==> config.mk <==
export PLATFORM = asap7
export DESIGN_NAME = stego_message_extractor
export DESIGN_NICKNAME = d
export VERILOG_FILES = /design/src/rtl/stego_message_extractor.sv
export SDC_FILE = /design/constraint.sdc
export NUM_CORES = 1
export LEC_CHECK = 0
export BUFFER_PORTS_ARGS = -buffer_cell BUFx3_ASAP7_75t_R
export CAP_MARGIN = 10
export CORE_MARGIN = 1
export CORE_UTILIZATION = 55
export CORNER = WC
export CTS_CLUSTER_DIAMETER = 40
export DETAILED_ROUTE_END_ITERATION = 6
export PLACE_DENSITY_LB_ADDON = 0.08
export SYNTH_ARGS = -nofsm -noshare
export SYNTH_HDL_FRONTEND = slang
export SYNTH_SLANG_ARGS = --single-unit
==> constraint.sdc <==
# times in ps, capacitances in fF
create_clock -name in_clk -period 460 [get_ports in_clk]
set_clock_uncertainty 5 [all_clocks]
set_input_delay 0 -clock in_clk [delete_from_list [all_inputs] [get_ports in_clk]]
set_output_delay 0 -clock in_clk [all_outputs]
set_load 2 [all_outputs]
==> src/rtl/stego_message_extractor.sv <==
// stego_message_extractor
//   Recovers an LSB-embedded message from a stream of audio samples. The low
//   BITS_PER_SAMPLE bits of every valid sample are shifted into an 8-bit
//   window (MSB first). In HUNT the window is compared against SYNC_WORD after
//   every sample; once found, the next byte is the payload length L, followed
//   by L payload bytes presented on a single-entry valid/ready output register.
//
//   Optional feature (macro STEGO_CHECKSUM_EN): a trailing checksum byte (XOR
//   of all payload bytes) is collected in state CHK and compared; it is never
//   forwarded. Without the macro, out_checksum_err is tied low.
//
// Ports:
//   in_clk, in_reset        clock / async active-high reset
//   in_sample[BPS]          received sample
//   in_sample_valid         sample strobe (always accepted)
//   in_byte_ready           downstream ready
//   out_byte[8]             recovered payload byte
//   out_byte_valid          out_byte valid, held until in_byte_ready
//   out_frame_start         1-cycle pulse on sync detection
//   out_frame_done          1-cycle pulse at end of frame
//   out_overrun             sticky: a payload byte was dropped
//   out_checksum_err        1-cycle pulse on checksum mismatch
module stego_message_extractor #(
    parameter int          BPS             = 16,
    parameter int          BITS_PER_SAMPLE = 1,
    parameter logic [7:0]  SYNC_WORD       = 8'hA5
) (
    input  logic           in_clk,
    input  logic           in_reset,
    input  logic [BPS-1:0] in_sample,
    input  logic           in_sample_valid,
    input  logic           in_byte_ready,
    output logic [7:0]     out_byte,
    output logic           out_byte_valid,
    output logic           out_frame_start,
    output logic           out_frame_done,
    output logic           out_overrun,
    output logic           out_checksum_err
);

    localparam int         SPB      = 8 / BITS_PER_SAMPLE;
    localparam logic [3:0] CNT_LAST = 4'(SPB - 1);

`ifdef STEGO_CHECKSUM_EN
    typedef enum logic [1:0] {HUNT, LEN, PAYLOAD, CHK} state_t;
`else
    typedef enum logic [1:0] {HUNT, LEN, PAYLOAD} state_t;
`endif

    state_t     state;
    logic [7:0] shift;
    logic [7:0] shift_nxt;
    logic [3:0] cnt;
    logic [7:0] remaining;
    logic       byte_done;

    // Upper sample bits carry audio, not message data.
    logic unused_sample_bits;
    assign unused_sample_bits = ^in_sample[BPS-1:BITS_PER_SAMPLE];

    // Window after accepting the current sample's message bits.
    generate
        if (BITS_PER_SAMPLE == 8) begin : g_full
            assign shift_nxt = in_sample[7:0];
        end else begin : g_part
            assign shift_nxt = {shift[7-BITS_PER_SAMPLE:0], in_sample[BITS_PER_SAMPLE-1:0]};
        end
    endgenerate

    assign byte_done = in_sample_valid && (cnt == CNT_LAST);

`ifdef STEGO_CHECKSUM_EN
    logic [7:0] acc;
`else
    assign out_checksum_err = 1'b0;
`endif

    always_ff @(posedge in_clk or posedge in_reset) begin
        if (in_reset) begin
            state           <= HUNT;
            shift           <= 8'h00;
            cnt             <= 4'd0;
            remaining       <= 8'd0;
            out_byte        <= 8'h00;
            out_byte_valid  <= 1'b0;
            out_frame_start <= 1'b0;
            out_frame_done  <= 1'b0;
            out_overrun     <= 1'b0;
`ifdef STEGO_CHECKSUM_EN
            acc              <= 8'h00;
            out_checksum_err <= 1'b0;
`endif
        end else begin
            out_frame_start <= 1'b0;
            out_frame_done  <= 1'b0;
`ifdef STEGO_CHECKSUM_EN
            out_checksum_err <= 1'b0;
`endif
            if (out_byte_valid && in_byte_ready)
                out_byte_valid <= 1'b0;

            if (in_sample_valid) begin
                shift <= shift_nxt;
                // Byte counter only matters once framed; HUNT aligns it at sync.
                if (state != HUNT)
                    cnt <= byte_done ? 4'd0 : cnt + 4'd1;

                case (state)
                    HUNT: begin
                        if (shift_nxt == SYNC_WORD) begin
                            out_frame_start <= 1'b1;
                            cnt             <= 4'd0;
                            state           <= LEN;
`ifdef STEGO_CHECKSUM_EN
                            acc             <= 8'h00;
`endif
                        end
                    end
                    LEN: begin
                        if (byte_done) begin
                            if (shift_nxt == 8'h00) begin
                                out_frame_done <= 1'b1;
                                state          <= HUNT;
                            end else begin
                                remaining <= shift_nxt;
                                state     <= PAYLOAD;
                            end
                        end
                    end
                    PAYLOAD: begin
                        if (byte_done) begin
                            // A slot frees up when the held byte is taken this cycle.
                            if (!out_byte_valid || in_byte_ready) begin
                                out_byte       <= shift_nxt;
                                out_byte_valid <= 1'b1;
                            end else begin
                                out_overrun <= 1'b1;
                            end
                            remaining <= remaining - 8'd1;
`ifdef STEGO_CHECKSUM_EN
                            acc <= acc ^ shift_nxt;
                            if (remaining == 8'd1)
                                state <= CHK;
`else
                            if (remaining == 8'd1) begin
                                out_frame_done <= 1'b1;
                                state          <= HUNT;
                            end
`endif
                        end
                    end
`ifdef STEGO_CHECKSUM_EN
                    CHK: begin
                        if (byte_done) begin
                            out_frame_done   <= 1'b1;
                            out_checksum_err <= (shift_nxt != acc);
                            state            <= HUNT;
                        end
                    end
`endif
                    default: state <= HUNT;
                endcase
            end
        end
    end

endmodule

After elaboration in Yosys (flattened, before gate mapping)
Index checks and enable logic that the tools add are counted.
{ "classes": {"n_addsub": 2, "n_eq_ne": 10, "n_mux": 28, "bitwise": 1, "reduce_logical": 12} }
{ "ops": {"columns": ["operator", "count"], "rows": [
  ["$mux W8", 3],
  ["$mux W4", 4],
  ["$pmux W8 S2", 1],
  ["$mux W1", 13],
  ["$mux W2", 5],
  ["$ne A2 B2 Y1 const B", 5],
  ["$reduce_and A5 Y1", 2],
  ["$eq A8 B1 Y1 const B", 1],
  ["$eq A8 B8 Y1 const B", 1],
  ["$logic_not A8 Y1", 1],
  ["$reduce_and A4 Y1", 2],
  ["$sub A8 B1 Y8 const B", 1],
  ["$pmux W2 S3", 1],
  ["$add A4 B1 Y4 const B", 1],
  ["$eq A4 B3 Y1 const B", 1],
  ["$reduce_bool A2 Y1", 2],
  ["$eq A2 B1 Y1 const B", 1],
  ["$eq A2 B2 Y1 const B", 1],
  ["$logic_and A1 B1 Y1", 2],
  ["$logic_not A2 Y1", 1],
  ["$pmux W1 S2", 1],
  ["$logic_not A1 Y1", 1],
  ["$logic_or A1 B1 Y1", 1],
  ["$not A1 Y1", 1]
]} }
{ "totals": {"register_bits": 33, "wordCells": 62} }

Longest topological paths before layout
Gate-level depths: netlist of run 1.
{ "logic_depth": {"depth_word": 6, "depth_mapped": 7, "mapped_depth_nobuf": 4} }

Worst setup path before layout of run 1
OpenSTA, ideal clock, no wires.
{ "synth_path": {"kind": "reg2reg", "start": "reg state[0]", "end": "reg remaining[1]", "setup_ps": 40.5, "t_arrival_ps": 358.3, "t_required_ps": 414.5, "path_slack_ps": 56.2, "stages_incl_launch_ff": 8, "path_buffers": 3, "cell_sequence": "DFFASRHQNx1 -> BUFx6f -> XNOR2x1 -> OR5x1 -> BUFx6f -> AO21x1 -> BUFx6f -> OAI22x1"} }
{ "synth_via": {"elab_chain_cells": 3, "word_cells_on_any_way": 8, "classes_between": "eq/ne (5); mux (1); reduce/logical (2)"} }
{ "synth_rtl": {"columns": ["element", "line_no", "rtl"], "rows": [
  ["start, declared", "50", "state_t state;"],
  ["start signal, assigned", "80", "state <= HUNT;"],
  ["start signal, assigned", "113", "state <= LEN;"],
  ["start signal, assigned", "123", "state <= HUNT;"],
  ["$eq A2 B1 Y1 or $eq A2 B2 Y1 (tied branches)", "108", "case (state)"],
  ["$ne A2 B2 Y1 (no line) or $reduce_bool A2 Y1 (tied branches)", null, null],
  ["$reduce_and A5 Y1 (no line)", null, null],
  ["end signal, assigned", "125", "remaining <= shift_nxt;"],
  ["end signal, assigned", "139", "remaining <= remaining - 8'd1;"],
  ["end, declared", "54", "logic [7:0] remaining;"]
]} }
Several ways; a longest one is shown, not always the timed one.
A chain may end at the register's enable or synchronous reset.

Worst setup path in the final report of run 1
{ "layout_path": {"start": "reg state[1]", "end": "reg remaining[1]"} }
The elaborated chain is that of the path after synthesis.

==> results of run 1 <==
## worst paths after layout
kind                                       endpoint  slack, ps  depth (start not counted)
max in group asynchronous      shift[5]$_DFFE_PP0P_        380                          4
setup reg to reg           remaining[1]$_DFFE_PP0P_         49                          6
hold reg to reg             out_overrun$_DFFE_PP0P_         78                          1
min in group asynchronous   out_byte[6]$_DFFE_PP0P_         15                          4
hold / removal              out_overrun$_DFFE_PP0P_         13                          5
setup / recovery           remaining[1]$_DFFE_PP0P_         49                          6
## cells in the final DEF, fill, tap and decap left out, types with 2 or more instances in the layout
master,count
DFFASRHQNx1,33
AND5x1,4
AOI211x1,8
OAI22x1,6
AND4x1,11
OR2x2,2
AO32x1,2
OA211x2,3
BUFx3,18
INVx1,27
NOR2x1,3
OR3x1,4
TIEHIx1,33
NAND2x1,15
AOI21x1,12
AND2x2,6
OR4x1,3
OR5x1,2
AO21x1,5
OA21x2,11
AND3x1,11
OAI21x1,2
BUFx2,25
NOR3x1,2
## flip-flops by register name, indices dropped and copies added, names as in the netlist
register,flops
cnt,4
out_byte,8
out_byte_valid,1
out_frame_done,1
out_frame_start,1
out_overrun,1
remaining,8
shift,7
state,2
## worst register-to-register path, stage delays in order (launching register included)
cell         delay [ps]
DFFASRHQNx1         111
BUFx2                52
INVx1                23
NAND2x1              38
BUFx2                78
AOI211x1             48
OAI22x1              26
## repair_timing
item,4_1_cts,5_1_grt
endpoints found under the setup margin,0,0
endpoints found under the hold margin,44,1
hold buffers,10,1
## area by class of cell
cell class,instances,area (sq um)
repair buffers,37,2.960
inverters,28,1.239
multi-input cells,117,12.96
tie cells,34,1.487
clock inverters,1,0.07290
well taps,52,1.516
flip-flops and latches,33,12.51
clock buffers,7,0.6124
fillers,280,16.68
## routing by layer
metal | GRT usage [%] | part of all wire (%)
M3 | 14.90 | 52
M2 | 17.49 | 38
M5 | 2.252 | 2.6
M6 | 0 | 0
M7 | 0 | 0
M4 | 2.107 | 7.2
## cells by family (layout without fill, tap and decap cells)
family / Yosys count / in the layout / synth area share (%)
buffers and inverters: 46 / 73 / 9.918
XOR/XNOR: 2 / 2 / 1.182
AND/OR/NAND/NOR: 64 / 64 / 21.84
AO/OA/AOI/OAI: 51 / 51 / 22.66
other: 2 / 34 / 0.3083
flip-flops: 33 / 33 / 44.09
## report_power, final
| group | switching (mW) | internal, mW | leakage (nW) | total (mW) |
|---|---|---|---|---|
| Sequential | 0.0152 | 0.0732 | 87.3 | 0.0885 |
| Combinational | 0.0192 | 0.0179 | 243 | 0.0373 |
| Clock | 0.0220 | 0.0167 | 10.0 | 0.0388 |
| Total | 0.0564 | 0.108 | 340 | 0.165 |
## per-stage QoR
| step | power, mW | instance area [sq um] | utilization, % | instances |
|---|---|---|---|---|
| 3_3_place_gp | 0.1255 | 31.87 | 63.69 | 290 |
| 2_1_floorplan | 0.1206 | 29.77 | - | 230 |
| 6_report | 0.1646 | 33.36 | 66.67 | 309 |
| 3_5_place_dp | 0.1262 | 31.87 | 63.69 | 290 |
| 5_1_grt | 0.1700 | 33.36 | 66.67 | 309 |
| 4_1_cts | 0.1646 | 33.29 | 66.52 | 308 |
==> impl_metrics.ini, run 1 <==
[global_route]
grt_overflow_total = 0
grt_pass1_vias = 1862
groute.usage.overall_pct = 7.557
grt_start_max_net_pins = 34
grt_first_pass_wirelength_microns = 841

[floorplan]
num_rows = 26
io_pins = 33
dieArea_sq_um = 84.31
coreArea_sq_um = 50.04
die_x_microns = 9.182
start_util_pct = 56.70
die_y_microns = 9.182

[yosys]
ys_seq_elements = 33
netlist_top_cells_area = DFFASRHQNx1, AOI211x1, AOI21x1
yosysTopAreaCell = DFFASRHQNx1
synth_top_area_share_pct = 44.09
ys_types = 31
synthFlopType = DFFASRHQNx1
syn_area_sq_um = 28.37
yosysSeqAreaShare_pct = 44.09
synthMostInstantiatedCell = DFFASRHQNx1
syn_area_per_cell_sq_um = 0.1433
synth_common_cells = DFFASRHQNx1, INVx1, NAND2x1
synthArstFlopShare_pct = 100.0
ys.warnings.count = 1
netlist_instances = 198

[job]
maxCapViolations = 0

[timing]
hold_violations = 0
rsz0062_at_grt = no
setup_violations = 0
min_period_ps = 410.8
slew_headroom_pct = 32.34
post-route-period-util_pct = 89.31
fin_ws_ps = 49.19
maxSlewViolCount = 0
fin_setup_tns_ps = 0
whs_ps = 13.27
fmax_ghz = 2.434
worstMarginPinSlew_ps = 216.5

[power]
vdd_drop_max_mv = 1.151
p_leak_nw = 340.2
powerDensity_nw_per_um2 = 4935

[critical_path]
crit_path_cell_trace = BUFx2, INVx1, NAND2x1, BUFx2, AOI211x1, OAI22x1
crit_required_ps = 499
crit_arrival_ps = 450
r2r-start = state[1]$_DFFE_PP0P_
critPathSlowestCell = DFFASRHQNx1
worstSetupEndpointType = flip-flop
cp_top_family = buffers and inverters
critPathKind = flip-flop to flip-flop
crit_buf_inv = 3
cpMostUsedCell = BUFx2
max_stage_delay_ps = 111
worstPathMaxFanout = 13
critPathLaunchType = flip-flop
worstSetupStartpoint = state[1]$_DFFE_PP0P_

[routing]
drt_pass1_iterations = 4
ant_nets = 0
wl_microns = 501
dr_wl_m3_microns = 259
drc = 0
wirelength_m2_microns = 191
vias = 2001
vias_per_cell = 6.476
wl_m4_microns = 36
wl_per_cell_microns = 1.621
drtIter0Drc = 44

[cts]
cts_buffers = 5
clkTransAtPathRegs_ps = 46
clk_path_buf_depth = 2
cts_tree = built
clkSinkCount = 33
cts_resized = 0
htree_levels = 2
postCtsSetupRepairBufs = 0
cts_root_buf = BUFx2
clock_latency_ps = 76

[outcome]
outcome = complete, no violations

[cells_and_area]
n_antenna_cell = 0
fin_nets = 276
synthToLayoutAreaGrowth_pct = 17.57
drive_above_1_share_pct = 27.24

[hold_path]
hold_class = input port to flip-flop
hold_start = in_byte_ready

[place]
gp_congestion = 0.5208
pre_cts_slack_ps = 53.47
io_buffers = 16
hpwl_microns = 368.1
(Power assumes the default switching activity.)
==> inputs of run 2 (changes only) <==
- BUFFER_PORTS_ARGS: -buffer_cell BUFx3_ASAP7_75t_R -> -buffer_cell BUFx4_ASAP7_75t_R
- CORE_ASPECT_RATIO: unset -> 0.7
==> impl_metrics.ini, run 2 (same netlist as run 1, synthesis figures left out) <==
[routing]
drc = 0
vias = 2030
wl_microns = 516
wl_per_cell_microns = 1.749
drt_pass1_iterations = 4
vias_per_cell = 6.881
drtIter0Drc = 66
ant_nets = 0

[floorplan]
die_y_microns = 8.009
die_x_microns = 10.58
start_util_pct = 58.65
coreArea_sq_um = 48.38
io_pins = 33
dieArea_sq_um = 84.77
num_rows = 21

[critical_path]
critPathLaunchType = flip-flop
crit_required_ps = 500
r2r-start = state[0]$_DFFE_PP0P_
worstSetupEndpointType = flip-flop
worstSetupStartpoint = state[0]$_DFFE_PP0P_
critPathKind = flip-flop to flip-flop
worstPathMaxFanout = 15
crit_arrival_ps = 449

[cts]
cts_root_buf = BUFx2
cts_resized = 0
clock_latency_ps = 77
htree_levels = 2
cts_buffers = 5
clk_path_buf_depth = 2
cts.hold.buffers_added = 9
cts_tree = built
clkSinkCount = 33
postCtsSetupRepairBufs = 0
clkTransAtPathRegs_ps = 46

[power]
p_clk_share_pct = 22.6
p_leak_nw = 339.0
netSwitchingFraction_pct = 33.78
internal-power_mw = 0.1077
power_mw = 0.1632
vdd_drop_max_mv = 1.910
pwr-share-seq_pct = 54.3
powerDensity_nw_per_um2 = 4944
p_sw_mw = 0.05512
pwr-share-comb_pct = 23.1

[cells_and_area]
synthToLayoutAreaGrowth_pct = 16.34
fin_nets = 273
n_fill_cell = 267
mostFrequentLayoutCells = DFFASRHQNx1, TIEHIx1, INVx1, BUFx2, BUFx4
drive_above_1_share_pct = 26.09
n_antenna_cell = 0
seqCellArea_sq_um = 12.51
multi_input_area_sq_um = 12.96
utilization_pct = 68.23
top_regs = out_byte (8), remaining (8), shift (7)

[timing]
slew_headroom_pct = 30.86
maxSlewViolCount = 0
hold_violations = 0
post-route-period-util_pct = 89.10
min_period_ps = 409.9
fmax_ghz = 2.440
setup_violations = 0
rsz0062_at_grt = no
worstMarginPinSlew_ps = 221.2
fin_setup_tns_ps = 0
fin_ws_ps = 50.14

[hold_path]
hold_class = input port to async pin

[global_route]
grt_overflow_total = 0
grt_first_pass_wirelength_microns = 884
grt_pass1_vias = 1835
grt_start_max_net_pins = 34
groute.usage.overall_pct = 7.989

[job]
maxCapViolations = 0

[outcome]
outcome = complete, no violations

[place]
hpwl_microns = 380.8
pre_cts_slack_ps = 53.71
io_buffers = 16
gp_congestion = 0.5672
run 2: layout make-up:
class,count,area share (%)
sequential,33,37.90
tap,42,3.710
inverter,28,3.754
tie,34,4.505
timing repair buffer,34,9.011
clock buffer,7,1.855
multi-input combinational,117,39.27
run 2: stage by stage:
stage | instances | hold WS (ps) | instance area [sq um]
floorplan | 230 | 9.949 | 29.77
global placement | 279 | 48.95 | 31.74
detailed placement | 279 | 48.36 | 31.74
CTS | 295 | 5.313 | 33.01
global route | 295 | 3.708 | 33.01
finish | 295 | 4.536 | 33.01
run 2: power by group through the flow:
| stage | Combinational [mW] | Sequential (mW) | Clock [mW] |
|---|---|---|---|
| finish | 0.0377 | 0.0886 | 0.0369 |
| global route | 0.0401 | 0.0898 | 0.0389 |
| CTS | 0.0377 | 0.0885 | 0.0368 |
| detailed placement | 0.0364 | 0.0902 | 0 |
| global placement | 0.0357 | 0.0898 | 0 |
| floorplan | 0.0338 | 0.0868 | 0 |
run 2: per-layer routing:
| layer | track usage (%) | wire length, microns | vias to the layer above |
|---|---|---|---|
| M6 | 0 | 0 | 0 |
| M7 | 0 | 0 | - |
| M5 | 2.109 | 14 | 0 |
| M4 | 2.535 | 56 | 19 |
| M3 | 15.03 | 244 | 134 |
| M2 | 19.60 | 201 | 1121 |
| M1 | - | - | 756 |
run 2: path summary, 6_finish.rpt:
check | to | slack, ps | cells after the start
hold reg to reg | out_overrun$_DFFE_PP0P_ | 77 | 1
min in group in_clk | out_byte_valid$_DFF_PP0_ | 5 | 5
hold / removal | cnt[2]$_DFFE_PP0P_ | 5 | 3
setup reg to reg | remaining[1]$_DFFE_PP0P_ | 50 | 5
max in group asynchronous | shift[6]$_DFFE_PP0P_ | 393 | 3
setup / recovery | remaining[1]$_DFFE_PP0P_ | 50 | 5
run 2: critical path: stages (launching register included):
cell         delay, ps
DFFASRHQNx1        110
BUFx3               58
NAND2x1             54
BUFx2               79
AOI211x1            45
OAI22x1             26
